**src/rtl/cfg_ramp_seq.sv**
```systemverilog
// rtl/cfg_ramp_seq.sv - config bus forwarder that ramps RAMP_ADDR writes, with fault lockout
// Optional soft ramp-down: define CFG_RAMP_SOFT_DOWN_EN
module cfg_ramp_seq #(
    parameter int DATA_W    = 8,
    parameter int ADDR_W    = 4,
    parameter int RAMP_ADDR = 4,
    parameter int RAMP_STEP = 4,
    parameter int RAMP_DIV  = 2000
) (
    input  logic              clk,
    input  logic              rst_n,
    input  logic [DATA_W-1:0] in_data,
    input  logic [ADDR_W-1:0] in_addr,
    input  logic              in_en,
    input  logic              fault,
    output logic [DATA_W-1:0] out_data,
    output logic [ADDR_W-1:0] out_addr,
    output logic              out_en,
    output logic [DATA_W-1:0] cur_val,
    output logic              busy,
    output logic              fault_lock
);
    localparam int DIV_W = (RAMP_DIV > 1) ? $clog2(RAMP_DIV) : 1;
    localparam logic [ADDR_W-1:0] RA      = ADDR_W'(RAMP_ADDR);
    localparam logic [DATA_W:0]   STEP_X  = (DATA_W+1)'(RAMP_STEP);
    localparam logic [DIV_W-1:0]  DIV_MAX = DIV_W'(RAMP_DIV - 1);

`ifdef CFG_RAMP_SOFT_DOWN_EN
    typedef enum logic [1:0] {S_IDLE, S_UP, S_DN, S_FAULT} state_t;
`else
    typedef enum logic [1:0] {S_IDLE, S_UP, S_FAULT} state_t;
`endif

    state_t            state_q;
    logic              fsync_q;
    logic              fs_q;
    logic [DIV_W-1:0]  div_q;
    logic              pend_q;
    logic [DATA_W-1:0] cur_q;
    logic [DATA_W-1:0] tgt_q;
    logic              hold_vld_q;
    logic [ADDR_W-1:0] hold_addr_q;
    logic [DATA_W-1:0] hold_data_q;
    logic              out_en_q;
    logic [ADDR_W-1:0] out_addr_q;
    logic [DATA_W-1:0] out_data_q;

    logic              in_busy;
    logic              fault_hit;
    logic              wr_ramp;
    logic              wr_fwd;
    logic              jump;
    logic              div_wrap;
    logic              step_req;
    logic              slot_taken;
    logic [DATA_W-1:0] tgt_d;
    logic [DATA_W-1:0] cur_d;
    logic [DATA_W:0]   up_sum;
    logic [DATA_W-1:0] up_val;
    logic [DATA_W:0]   dn_dif;
    logic [DATA_W-1:0] dn_raw;
    logic [DATA_W-1:0] dn_val;

`ifdef CFG_RAMP_SOFT_DOWN_EN
    assign in_busy = (state_q == S_UP) || (state_q == S_DN);
    assign jump    = 1'b0;
`else
    assign in_busy = (state_q == S_UP);
    // Without soft-down, any lower target bypasses the ramp and goes out like a forwarded write
    assign jump    = wr_ramp && (in_data < cur_q) && (state_q != S_FAULT);
`endif

    assign fault_hit  = fs_q && (state_q != S_FAULT);
    assign wr_ramp    = in_en && (in_addr == RA);
    assign wr_fwd     = in_en && (in_addr != RA);
    assign div_wrap   = (div_q == DIV_MAX);
    assign step_req   = in_busy && (div_wrap || pend_q);
    assign slot_taken = hold_vld_q || wr_fwd;

    // A target written in the same cycle as a step is honoured by that step
    always_comb begin
        tgt_d  = wr_ramp ? in_data : tgt_q;
        up_sum = {1'b0, cur_q} + STEP_X;
        up_val = (up_sum > {1'b0, tgt_d}) ? tgt_d : up_sum[DATA_W-1:0];
        dn_dif = {1'b0, cur_q} - STEP_X;
        dn_raw = dn_dif[DATA_W] ? '0 : dn_dif[DATA_W-1:0];
        dn_val = (dn_raw < tgt_d) ? tgt_d : dn_raw;
        cur_d  = (tgt_d > cur_q) ? up_val : dn_val;
    end

    always_ff @(posedge clk or negedge rst_n) begin
        if (!rst_n) begin
            state_q     <= S_IDLE;
            fsync_q     <= 1'b0;
            fs_q        <= 1'b0;
            div_q       <= '0;
            pend_q      <= 1'b0;
            cur_q       <= '0;
            tgt_q       <= '0;
            hold_vld_q  <= 1'b0;
            hold_addr_q <= '0;
            hold_data_q <= '0;
            out_en_q    <= 1'b0;
            out_addr_q  <= '0;
            out_data_q  <= '0;
        end else begin
            fsync_q  <= fault;
            fs_q     <= fsync_q;
            out_en_q <= 1'b0;
            div_q    <= (in_busy && !div_wrap) ? div_q + DIV_W'(1) : '0;

            if (fault_hit) begin
                out_en_q   <= 1'b1;
                out_addr_q <= RA;
                out_data_q <= '0;
                cur_q      <= '0;
                tgt_q      <= '0;
                pend_q     <= 1'b0;
                state_q    <= S_FAULT;
                if (wr_fwd) begin
                    hold_vld_q  <= 1'b1;
                    hold_addr_q <= in_addr;
                    hold_data_q <= in_data;
                end
            end else begin
                if (hold_vld_q) begin
                    out_en_q    <= 1'b1;
                    out_addr_q  <= hold_addr_q;
                    out_data_q  <= hold_data_q;
                    hold_vld_q  <= wr_fwd;
                    if (wr_fwd) begin
                        hold_addr_q <= in_addr;
                        hold_data_q <= in_data;
                    end
                end else if (wr_fwd || jump) begin
                    out_en_q   <= 1'b1;
                    out_addr_q <= in_addr;
                    out_data_q <= in_data;
                end

                case (state_q)
                    S_IDLE: begin
                        if (wr_ramp) begin
                            tgt_q <= in_data;
                            if (in_data > cur_q) state_q <= S_UP;
`ifdef CFG_RAMP_SOFT_DOWN_EN
                            else if (in_data < cur_q) state_q <= S_DN;
`else
                            else if (jump) cur_q <= in_data;
`endif
                        end
                    end
`ifdef CFG_RAMP_SOFT_DOWN_EN
                    S_UP, S_DN: begin
`else
                    S_UP: begin
`endif
                        if (wr_ramp) tgt_q <= in_data;
                        if (jump) begin
                            cur_q   <= in_data;
                            pend_q  <= 1'b0;
                            state_q <= S_IDLE;
                        end else if (step_req) begin
                            if (slot_taken) begin
                                pend_q <= 1'b1;
                            end else begin
                                pend_q <= 1'b0;
                                if (tgt_d == cur_q) begin
                                    state_q <= S_IDLE;
                                end else begin
                                    out_en_q   <= 1'b1;
                                    out_addr_q <= RA;
                                    out_data_q <= cur_d;
                                    cur_q      <= cur_d;
                                    if (cur_d == tgt_d) state_q <= S_IDLE;
`ifdef CFG_RAMP_SOFT_DOWN_EN
                                    else if (tgt_d < cur_q) state_q <= S_DN;
`endif
                                    else state_q <= S_UP;
                                end
                            end
                        end
                    end
                    S_FAULT: begin
                        if (wr_ramp && (in_data == '0) && !fs_q) state_q <= S_IDLE;
                    end
                    default: state_q <= S_IDLE;
                endcase
            end
        end
    end

    assign out_data   = out_data_q;
    assign out_addr   = out_addr_q;
    assign out_en     = out_en_q;
    assign cur_val    = cur_q;
    assign busy       = in_busy;
    assign fault_lock = (state_q == S_FAULT);

endmodule

```
**config.mk**
```make
export PLATFORM = asap7
export DESIGN_NAME = cfg_ramp_seq
export DESIGN_NICKNAME = d
export VERILOG_FILES = /design/src/rtl/cfg_ramp_seq.sv
export SDC_FILE = /design/constraint.sdc
export NUM_CORES = 1
export LEC_CHECK = 0
export ABC_AREA = 1
export BUFFER_PORTS_ARGS = -buffer_cell BUFx4_ASAP7_75t_R
export CELL_PAD_IN_SITES_DETAIL_PLACEMENT = 0
export CELL_PAD_IN_SITES_GLOBAL_PLACEMENT = 1
export CORE_UTILIZATION = 45
export CORNER = BC
export DETAILED_ROUTE_END_ITERATION = 10
export PLACE_DENSITY = 0.75
export SYNTH_ARGS = -nofsm -noshare
export SYNTH_HDL_FRONTEND = slang
export SYNTH_SLANG_ARGS = --single-unit
```
**constraint.sdc**
```tcl
# times in ps, capacitances in fF
create_clock -name clk -period 540 [get_ports clk]
set_clock_uncertainty 20 [all_clocks]
set_input_delay 27 -clock clk [delete_from_list [all_inputs] [get_ports clk]]
set_output_delay 27 -clock clk [all_outputs]
set_load 1 [all_outputs]
```
==> results.sh, run 1 <==
export IMPL_status="completed"
export IMPL_min_to="hold_data_q[3]$_DFFE_PN0P_"
export IMPL_required_ps=552
export IMPL_p_int_uw=709
export IMPL_pin_count=39
export IMPL_cts_tree="built"
export IMPL_cts_sinks=58
export IMPL_p_clk_frac=0.096
export IMPL_cp_num_cells=13
export IMPL_rows=49
export IMPL_hold_violations=0
export IMPL_drt_iter0_markers=121
export IMPL_antennaDiodeCount=0
export IMPL_viasPerCell=6.84
export IMPL_holdWs_ps=1.83
export IMPL_synth_seq_cells=58
export IMPL_startpoint_type="flip-flop"
export IMPL_avgSynthCellArea_um2=0.121
export IMPL_clockBufferDepth=2
export IMPL_comb_power_share=0.709
export IMPL_p_seq_frac=0.195
export IMPL_ys_seq_area_frac=0.273
export IMPL_r2r_start="cur_val[7]$_DFFE_PN0P_"
export IMPL_drc=0
export IMPL_finalMaxSlewViolations=0
export IMPL_max_vdd_ir_drop_v=0.00353
export IMPL_synth_top_area_share=0.273
export IMPL_synth_cell_types=39
export IMPL_clk_latency_ps=46
export IMPL_critPathCaptureType="flip-flop"
export IMPL_fillCellCount=1031
export IMPL_switchingPower_uw=745
export IMPL_grt_max_degree=56
export IMPL_start_util=0.456
export IMPL_cap_viol_max_count=0
export IMPL_syn_to_final_growth_pct=12.8
export IMPL_hold_class="input port to flip-flop"
export IMPL_crit_buf_inv=2
export IMPL_die_h_um=15.4
export IMPL_cp_slowest_cell="DFFASRHQNx1"
export IMPL_htreeDepth=3
export IMPL_syn_area_um2=80.5
export IMPL_switching_share=0.512
export IMPL_criticalPathCategory="flip-flop to flip-flop"
export IMPL_multi_input_comb_area_um2=50.4
export IMPL_layout_common_cells="101 x INVx1, 81 x NAND2x1, 75 x NOR2x1"
export IMPL_num_vias=5952
export IMPL_stdcell_count=870
export IMPL_fin_crit_sh=0.818
export IMPL_regArea_um2=22.0
export IMPL_hpwl_um=1420
export IMPL_dp_cells=823
export IMPL_cp_slowest_stage_delay_ps=67
export IMPL_critPathArrivalTime_ps=454
export IMPL_syn_instance_count=663
export IMPL_tns_ps=0
export IMPL_hp_start="in_data[3]"
export IMPL_power_leakage_uw=0.0490
export IMPL_drive_gt1_frac=0.271
export IMPL_final_common_cell="INVx1"
export IMPL_die_w_um=15.4
export IMPL_period_needed_ps=442
export IMPL_yosysTopAreaCell="DFFASRHQNx1"
export IMPL_drt_wl_total_um=1850
export IMPL_maxSlewHeadroom=0.335
export IMPL_synth_area_leaders="DFFASRHQNx1 27%, NAND2x1 8.8%, NOR2x1 8.2%"
export IMPL_first_global_vias=5591
export IMPL_tightest_slew_ps=213
export IMPL_hold_buffers=32
export IMPL_grt_pass1_wl_um=2890
export IMPL_power_density_mw_per_mm2=16000
export IMPL_path_cells="INVx1 > AO21x1 > NOR2x1 > OA211x2 > AOI21x1 > NAND2x1 > NOR2x1 > NOR2x1 > INVx1 > AO21x1 > AO21x1 > NAND2x1 > OA211x2"
export IMPL_dieArea_um2=236
export IMPL_place_congestion=0.571
export IMPL_setup_violations=0
export IMPL_wl_per_cell_um=2.13
export IMPL_holdPathStages=3
export IMPL_clkTransAtPathRegs_ps=15
export IMPL_yosys_warnings=1
export IMPL_grt_usage=0.0985
export IMPL_drt_pass1_iter_count=3
export IMPL_antenna_left=0
export IMPL_crit_fanout=14
export IMPL_crit_family="compound AO/OA/AOI/OAI gates"
export IMPL_rsz0062_at_grt="false"
export IMPL_post_cts_setup_buffers=0
export IMPL_crit_start="cur_val[7]$_DFFE_PN0P_"
export IMPL_ctsResizeCount=0
export IMPL_core_area_um2=176
export IMPL_fmax_ghz=2.26
export IMPL_io_buffers=38
export IMPL_cts_root_buf="BUFx4"
export IMPL_cts_buffers=9
export IMPL_reg2reg_slack_ps=98
export IMPL_fin_nets=784
export IMPL_overflow=0
export IMPL_r2r_cells=13
export IMPL_r2r_end="out_data[7]$_DFF_PN0_"
==> Yosys cell counts (all sizes together) <==
library cell  instances
AND2                 28
AND3                 13
AND4                  2
AND5                  1
AO21                 38
AO22                  1
AO32                  8
AOI21                38
AOI22                 4
AOI221                6
BUF                  33
DFFASRHQN            58
INV                 109
MAJ                   1
NAND2                87
NAND3                11
NOR2                 95
NOR3                  4
OA21                 22
OA211                10
OAI21                52
OAI22                 1
OR2                   1
OR4                   9
OR5                   2
TIEHI                 1
XNOR2                 2
XOR2                 26
==> worst max path at each step <==
stage / to
after floorplan: state_q[0]$_DFFE_PN0P_
after global placement: out_data[7]$_DFF_PN0_
after detailed placement: out_data[7]$_DFF_PN0_
after CTS: out_data[7]$_DFF_PN0_
after global routing: out_data[7]$_DFF_PN0_
final: out_data[7]$_DFF_PN0_
==> layout make-up <==
| cell class | instances | share of cell area |
|---|---|---|
| inverter | 109 | 0.0540 |
| tap | 98 | 0.0315 |
| tie | 58 | 0.0280 |
| clock buffer | 14 | 0.0193 |
| timing repair buffer | 70 | 0.0684 |
| multi-input combinational | 462 | 0.556 |
| sequential | 58 | 0.242 |
| clock inverter | 1 | 0.000803 |
==> sequential cells by signal, summed over array words and instances, names as in the netlist <==
name and cells:
cur_val 8, div_q 11, fs_q 1, fsync_q 1, hold_addr_q 4, hold_data_q 8
hold_vld_q 1, out_addr 4, out_data 8, out_en 1, pend_q 1, state_q 2
tgt_q 8
==> power groups by stage <==
stage | Clock [uW] | Sequential [uW] | Combinational [uW]
global placement | 0 | 286 | 1020
finish | 140 | 284 | 1030
detailed placement | 0 | 286 | 1030
floorplan | 0 | 238 | 942
CTS | 141 | 284 | 1030
global route | 145 | 288 | 1080
==> tightest hold or removal path, delay by kind of cell <==
family	cells	cell delay (ps)
buf+inv	2	32
compound gates	1	18
==> routing by layer <==
layer / global-route usage / routed length (um) / vias up / share of wire
M3: 0.220 / 986 / 260 / 0.53
M5: 0.0207 / 33 / 0 / 0.018
M2: 0.218 / 707 / 3385 / 0.38
M4: 0.0145 / 121 / 34 / 0.065
M7: 0 / 0 / - / 0
M6: 0 / 0 / 0 / 0
M1: - / - / 2273 / -
==> cell families (layout without fill, tap and decap cells) <==
kind of cell / after synthesis / in the layout / synth area share
flops: 58 / 58 / 0.273
compound gates: 180 / 180 / 0.252
other cells: 1 / 58 / 0.000543
xor+xnor: 28 / 28 / 0.0565
buf+inv: 142 / 194 / 0.0996
simple gates: 253 / 253 / 0.317
fa+ha+maj: 1 / 1 / 0.00163
==> metrics by stage <==
stage | instance area, um^2 | total power (uW) | utilization | setup WS [ps]
after floorplan | 83.0 | 1180 | - | 192
after global placement | 86.6 | 1310 | 0.491 | 106
after detailed placement | 86.6 | 1310 | 0.491 | 105
after CTS | 90.8 | 1460 | 0.514 | 101
after global routing | 90.8 | 1510 | 0.514 | 85.4
final | 90.8 | 1450 | 0.514 | 98.4
Power figures use the tool's default switching activity.
==> run 2: changes to the inputs <==
--- a/config.mk
+++ b/config.mk
@@ -5,14 +5,14 @@
 export SDC_FILE = /design/constraint.sdc
 export NUM_CORES = 1
 export LEC_CHECK = 0
-export ABC_AREA = 1
+export ABC_AREA = 0
 export BUFFER_PORTS_ARGS = -buffer_cell BUFx4_ASAP7_75t_R
 export CELL_PAD_IN_SITES_DETAIL_PLACEMENT = 0
 export CELL_PAD_IN_SITES_GLOBAL_PLACEMENT = 1
 export CORE_UTILIZATION = 45
 export CORNER = BC
 export DETAILED_ROUTE_END_ITERATION = 10
-export PLACE_DENSITY = 0.75
+export PLACE_DENSITY = 0.74
 export SYNTH_ARGS = -nofsm -noshare
 export SYNTH_HDL_FRONTEND = slang
 export SYNTH_SLANG_ARGS = --single-unit
==> constraint.sdc (replaced) <==
# times in ps, capacitances in fF
create_clock -name clk -period 460 [get_ports clk]
set_clock_uncertainty 20 [all_clocks]
set_input_delay 23 -clock clk [delete_from_list [all_inputs] [get_ports clk]]
set_output_delay 23 -clock clk [all_outputs]
set_load 1 [all_outputs]
==> run 2 against run 1 <==
- sequential share of layout area increased by 2.3 points
- global-route usage rose by 0.42 points
- clock power up 30%
- design area down 8.7%
- synthesized area is 9.5% lower
- via count decreased by 3.5%
- count of clock-buffer cells in the layout did not move
- utilization increased by 1.2 points
- cell count is 16% lower
- total power increased by 4.1%
- synthesized cell count decreased by 20%
==> results.sh, run 2 <==
export IMPL_status="completed"
export IMPL_critPathCaptureType="flip-flop"
export IMPL_drt_wl_total_um=1800
export IMPL_grt_max_degree=59
export IMPL_m4_wirelength_um=145
export IMPL_start_util=0.462
export IMPL_synth_area_leaders="DFFASRHQNx1 30%, NAND2x1 5.6%, AO211x2 4.8%"
export IMPL_drt_iter0_markers=176
export IMPL_criticalPathCategory="flip-flop to flip-flop"
export IMPL_antenna_left=0
export IMPL_layout_common_cells="58 x DFFASRHQNx1, 58 x TIEHIx1, 48 x INVx1"
export IMPL_ys_seq_area_frac=0.302
export IMPL_total_power_uw=1510
export IMPL_viasPerCell=7.85
export IMPL_syn_to_final_growth_pct=13.8
export IMPL_crit_buf_inv=0
export IMPL_crit_family="simple AND/OR/NAND/NOR gates"
export IMPL_die_w_um=14.7
export IMPL_cp_slowest_cell="DFFASRHQNx1"
export IMPL_hold_violations=0
export IMPL_ctsResizeCount=0
export IMPL_clockBufferDepth=2
export IMPL_syn_instance_count=532
export IMPL_max_vdd_ir_drop_v=0.00491
export IMPL_drive_gt1_frac=0.398
export IMPL_maxSlewHeadroom=0.331
export IMPL_cp_slowest_stage_delay_ps=71
export IMPL_synth_cell_types=47
export IMPL_rsz0062_at_grt="false"
export IMPL_path_cells="AND5x2 > NAND2x1 > AND2x2 > XNOR2x2 > AND4x1 > AOI221x1 > NAND2x1 > NAND2x2 > AO211x2 > OA211x2"
export IMPL_max_flop_register="div_q"
export IMPL_first_global_vias=4966
export IMPL_startpoint_type="flip-flop"
export IMPL_htreeDepth=3
export IMPL_finalMaxSlewViolations=0
export IMPL_required_ps=481
export IMPL_cts_tree="built"
export IMPL_crit_fanout=14
export IMPL_pin_count=39
export IMPL_tightest_slew_ps=214
export IMPL_cap_viol_max_count=0
export IMPL_avgSynthCellArea_um2=0.137
export IMPL_hpwl_um=1330
export IMPL_hp_start="in_en"
export IMPL_r2r_start="cur_val[5]$_DFFE_PN0P_"
export IMPL_r2r_end="out_data[1]$_DFF_PN0_"
export IMPL_hold_class="input port to flip-flop"
export IMPL_yosys_warnings=1
export IMPL_cts_sinks=58
export IMPL_cts_buffers=9
export IMPL_yosysTopAreaCell="DFFASRHQNx1"
export IMPL_fmax_ghz=2.58
export IMPL_holdPathStages=4
export IMPL_die_h_um=14.7
export IMPL_core_area_um2=158
export IMPL_clkTransAtPathRegs_ps=16
export IMPL_grt_pass1_wl_um=2730
export IMPL_antennaDiodeCount=0
export IMPL_r2r_cells=10
export IMPL_clk_latency_ps=48
export IMPL_synthMostInstantiatedCell="DFFASRHQNx1"
export IMPL_min_to="hold_vld_q$_DFFE_PN0P_"
export IMPL_power_density_mw_per_mm2=18200
export IMPL_largest_reg_flops=11
export IMPL_fin_crit_sh=0.843
export IMPL_rows=46
export IMPL_power_leakage_uw=0.0437
export IMPL_wl_m2_um=715
export IMPL_synth_seq_cells=58
export IMPL_wl_m3_um=901
export IMPL_drc=0
export IMPL_place_congestion=0.566
export IMPL_crit_top_cell="NAND2x1"
export IMPL_dieArea_um2=217
export IMPL_drt_pass1_iter_count=4
export IMPL_wl_per_cell_um=2.46
export IMPL_critPathArrivalTime_ps=409
export IMPL_tns_ps=0
export IMPL_cts_root_buf="BUFx4"
export IMPL_hold_buffers=30
export IMPL_fin_nets=651
export IMPL_period_needed_ps=388
export IMPL_grt_usage=0.103
export IMPL_netlist_top_cells_count="58 x DFFASRHQNx1, 48 x INVx1, 47 x NAND2x1"
export IMPL_synth_top_flop_cell="DFFASRHQNx1"
export IMPL_syn_area_um2=72.8
export IMPL_num_vias=5746
export IMPL_io_buffers=38
export IMPL_synth_top_area_share=0.302
export IMPL_setup_violations=0
export IMPL_synthArstFlopShare=1.00
export IMPL_reg2reg_slack_ps=72
export IMPL_post_cts_setup_buffers=0
export IMPL_overflow=0
[run 2: worst max path at each step]
stage	cells past startpoint	slack [ps]	end	from
2_1_floorplan	12	117	cur_val[5]$_DFFE_PN0P_	cur_val[4]$_DFFE_PN0P_
3_3_place_gp	11	75	cur_val[5]$_DFFE_PN0P_	in_addr[0]
3_5_place_dp	11	76	out_data[1]$_DFF_PN0_	in_addr[0]
4_1_cts	10	77	out_data[1]$_DFF_PN0_	cur_val[5]$_DFFE_PN0P_
5_1_grt	10	64	out_data[1]$_DFF_PN0_	cur_val[5]$_DFFE_PN0P_
6_report	10	72	out_data[1]$_DFF_PN0_	cur_val[5]$_DFFE_PN0P_
[run 2: final cells by class]
type,count,area (um^2)
Multi-Input combinational cell,385,44.9
Timing Repair Buffer,71,6.33
Fill cell,900,74.7
Tap cell,92,2.68
Tie cell,58,2.54
Clock buffer,14,1.91
Inverter,52,2.35
Clock inverter,2,0.175
Sequential cell,58,22.0
[run 2: routing by layer]
| layer | GRT usage | up-vias | part of all wire |
|---|---|---|---|
| M1 | - | 2090 | - |
| M2 | 0.246 | 3238 | 0.40 |
| M3 | 0.210 | 378 | 0.50 |
| M4 | 0.0180 | 40 | 0.080 |
| M5 | 0.0251 | 0 | 0.022 |
| M6 | 0 | 0 | 0 |
| M7 | 0 | - | 0 |
[run 2: logic make-up (layout without fill, tap and decap cells)]
| kind of cell | after synthesis | after routing | synth area share |
|---|---|---|---|
| adder cells (fa/ha/maj) | 8 | 8 | 0.0144 |
| AND/OR/NAND/NOR | 176 | 176 | 0.228 |
| XOR/XNOR | 25 | 25 | 0.0553 |
| AO/OA/AOI/OAI | 176 | 176 | 0.319 |
| other | 1 | 58 | 0.000601 |
| buffers and inverters | 88 | 139 | 0.0805 |
| flip-flops | 58 | 58 | 0.302 |
[run 2: per-stage QoR]
stage               hold WS [ps]  area (um^2)  setup WS (ps)   util  std cells
finish                      2.70         82.9           72.2  0.526        732
global route               0.207         82.9           64.2  0.526        732
CTS                        0.587         82.9           77.2  0.526        732
detailed placement          9.30         78.6           75.9  0.499        686
global placement            9.32         78.6           75.1  0.499        686
floorplan                  -13.9         75.3            117      -        589
[run 2: where the power goes]
| group | leakage, uW | internal [uW] | switching, uW | total [uW] |
|---|---|---|---|---|
| Clock | 0.00173 | 107 | 74.3 | 182 |
| Combinational | 0.0355 | 503 | 500 | 1000 |
| Sequential | 0.00645 | 249 | 78.6 | 328 |
| Total | 0.0437 | 859 | 653 | 1510 |
[run 2: worst reg2reg max path: cells and delay by family, from the launching register on]
family,cells,stage delay [ps]
compound gates,3,81
xor+xnor,1,24
flops,1,71
simple gates,6,187
==> run 3: changes to the inputs <==
--- a/config.mk
+++ b/config.mk
@@ -12,7 +12,7 @@
 export CORE_UTILIZATION = 45
 export CORNER = BC
 export DETAILED_ROUTE_END_ITERATION = 10
-export PLACE_DENSITY = 0.74
+export PLACE_DENSITY = 0.77
 export SYNTH_ARGS = -nofsm -noshare
 export SYNTH_HDL_FRONTEND = slang
 export SYNTH_SLANG_ARGS = --single-unit
==> constraint.sdc (replaced) <==
# times in ps, capacitances in fF
create_clock -name clk -period 345 [get_ports clk]
set_clock_uncertainty 20 [all_clocks]
set_input_delay 17.25 -clock clk [delete_from_list [all_inputs] [get_ports clk]]
set_output_delay 17.25 -clock clk [all_outputs]
set_load 1 [all_outputs]
==> run 3 against run 2 <==
- the run now ends with negative setup slack unresolved
- first-iteration DRC count decreased by 22%
- combinational power grew 63%
- largest power group unchanged
- via count rose by 7.4%
- wire length increased by 5.2%
- sequential power rose by 26%
- flip-flop and latch count stayed put
==> results.sh, run 3 (synthesis gave the netlist of run 2 again) <==
export IMPL_critPathArrivalTime_ps=360
export IMPL_fin_crit_sh=1.01
export IMPL_setup_violations=6
export IMPL_period_needed_ps=347
export IMPL_power_density_mw_per_mm2=24900
export IMPL_wl_per_cell_um=2.32
export IMPL_drt_pass1_iter_count=4
export IMPL_crit_fanout=8
export IMPL_comb_power_share=0.713
export IMPL_p_clk_frac=0.106
export IMPL_antenna_left=0
export IMPL_viasPerCell=7.55
export IMPL_reg2reg_slack_ps=-2
export IMPL_final_common_cell="BUFx3"
export IMPL_fin_util=0.580
export IMPL_holdWs_ps=2.73
export IMPL_p_int_uw=1340
export IMPL_maxSlewHeadroom=0.328
export IMPL_drc=0
export IMPL_final_setup_worst_slack_ps=-2.02
export IMPL_layout_common_cells="70 x BUFx3, 58 x DFFASRHQNx1, 58 x TIEHIx1"
export IMPL_drt_wl_total_um=1900
export IMPL_antennaDiodeCount=0
export IMPL_clk_latency_ps=46
export IMPL_largest_reg_flops=11
export IMPL_cts_root_buf="BUFx4"
export IMPL_cap_viol_max_count=0
export IMPL_dp_cells=756
export IMPL_finalMaxSlewViolations=0
export IMPL_drive_gt1_frac=0.479
export IMPL_rows=46
export IMPL_die_w_um=14.7
export IMPL_hpwl_um=1450
export IMPL_syn_to_final_growth_pct=25.6
export IMPL_dp_slack_ps=-9.27
export IMPL_cts_tree="built"
export IMPL_first_global_vias=5480
export IMPL_drt_iter0_markers=138
export IMPL_place_congestion=0.640
export IMPL_pin_count=39
export IMPL_htreeDepth=3
export IMPL_placed_area_um2=85.1
export IMPL_failed_checks="negative setup slack"
export IMPL_io_buffers=38
export IMPL_clockBufferDepth=2
export IMPL_status="complete, but fails checks"
export IMPL_overflow=0
export IMPL_criticalPathCategory="flip-flop to flip-flop"
export IMPL_cts_buffers=9
export IMPL_p_seq_frac=0.181
export IMPL_core_area_um2=158
export IMPL_required_ps=358
export IMPL_hold_class="input port to flip-flop"
export IMPL_dieArea_um2=217
export IMPL_num_vias=6174
export IMPL_cts_sinks=58
export IMPL_fin_nets=737
export IMPL_fillCellCount=830
export IMPL_switching_share=0.412
export IMPL_stdcell_count=818
export IMPL_die_h_um=14.7
export IMPL_switchingPower_uw=940
export IMPL_fmax_ghz=2.88
export IMPL_hold_violations=0
export IMPL_clkTransAtPathRegs_ps=17
export IMPL_grt_max_degree=59
export IMPL_tightest_slew_ps=215
export IMPL_grt_pass1_wl_um=2970
export IMPL_rsz0062_at_grt="true"
export IMPL_power_leakage_uw=0.0535
export IMPL_startpoint_type="flip-flop"
export IMPL_critPathCaptureType="flip-flop"
export IMPL_final_cell_area_um2=91.5
export IMPL_grt_usage=0.109
export IMPL_max_vdd_ir_drop_v=0.00872
export IMPL_max_flop_register="div_q"
export IMPL_start_util=0.462
-- run 3: changes by cell type in the layout (fill, tap and decap cells not counted), sizes merged --
cell	delta
BUF	+86
-- run 3: what timing repair did --
item                                   in CTS  in global routing
endpoints found under the hold margin      80                  4
hold buffers                               33                  4
setup endpoints to repair                  13                 17
setup buffers                               3                  6
pin swaps                                   2                 18
gates resized for setup                     2                 10
-- run 3: path summary, 6_finish.rpt --
kind | endpoint | startpoint | cells past startpoint
setup / recovery | cur_val[4]$_DFFE_PN0P_ | cur_val[3]$_DFFE_PN0P_ | 11
hold / removal | hold_data_q[0]$_DFFE_PN0P_ | in_data[0] | 4
setup reg to reg | cur_val[4]$_DFFE_PN0P_ | cur_val[3]$_DFFE_PN0P_ | 11
hold reg to reg | fs_q$_DFF_PN0_ | fsync_q$_DFF_PN0_ | 1
max in group asynchronous | tgt_q[2]$_DFFE_PN0P_ | rst_n | 3
min in group asynchronous | hold_data_q[4]$_DFFE_PN0P_ | rst_n | 3
-- run 3: cell type report --
class	instances	area [um^2]	share of cell area
Clock buffer	14	1.87	0.0204
Clock inverter	2	0.175	0.00191
Inverter	52	2.36	0.0258
Multi-Input combinational cell	385	45.4	0.496
Sequential cell	58	22.0	0.240
Tap cell	92	2.68	0.0293
Tie cell	58	2.54	0.0277
Timing Repair Buffer	157	14.4	0.158
-- run 3: routing by layer --
metal	routed length, um	GRT usage	up-vias
M1	-	-	2261
M2	707	0.264	3432
M3	948	0.223	437
M4	198	0.0206	44
M5	41	0.0239	0
M6	0	0	0
M7	0	0	-
-- run 3: power by group through the flow --
stage	Combinational (uW)	Clock [uW]	Sequential (uW)
after floorplan	1240	0	388
after global placement	1490	0	414
after detailed placement	1490	0	415
after CTS	1570	244	411
after global routing	1680	252	416
final	1630	242	412
-- run 3: through the flow --
| step | total power (uW) | setup TNS [ps] |
|---|---|---|
| final | 2280 | -6.04 |
| after global routing | 2350 | -27.1 |
| after CTS | 2220 | 0 |
| after detailed placement | 1910 | -87.5 |
| after global placement | 1900 | -64.6 |
| after floorplan | 1630 | 0 |
-- run 3: worst max-delay path, cell delays in order, from the launching register on --
cell and delay, ps:
DFFASRHQNx1 57, OR3x1 28, BUFx3 15, XNOR2x2 22
OA211x2 31, OR5x1 27, AO32x1 30, OR3x2 30
NAND2x2 13, BUFx6f 17, AO211x2 20, AO32x2 20
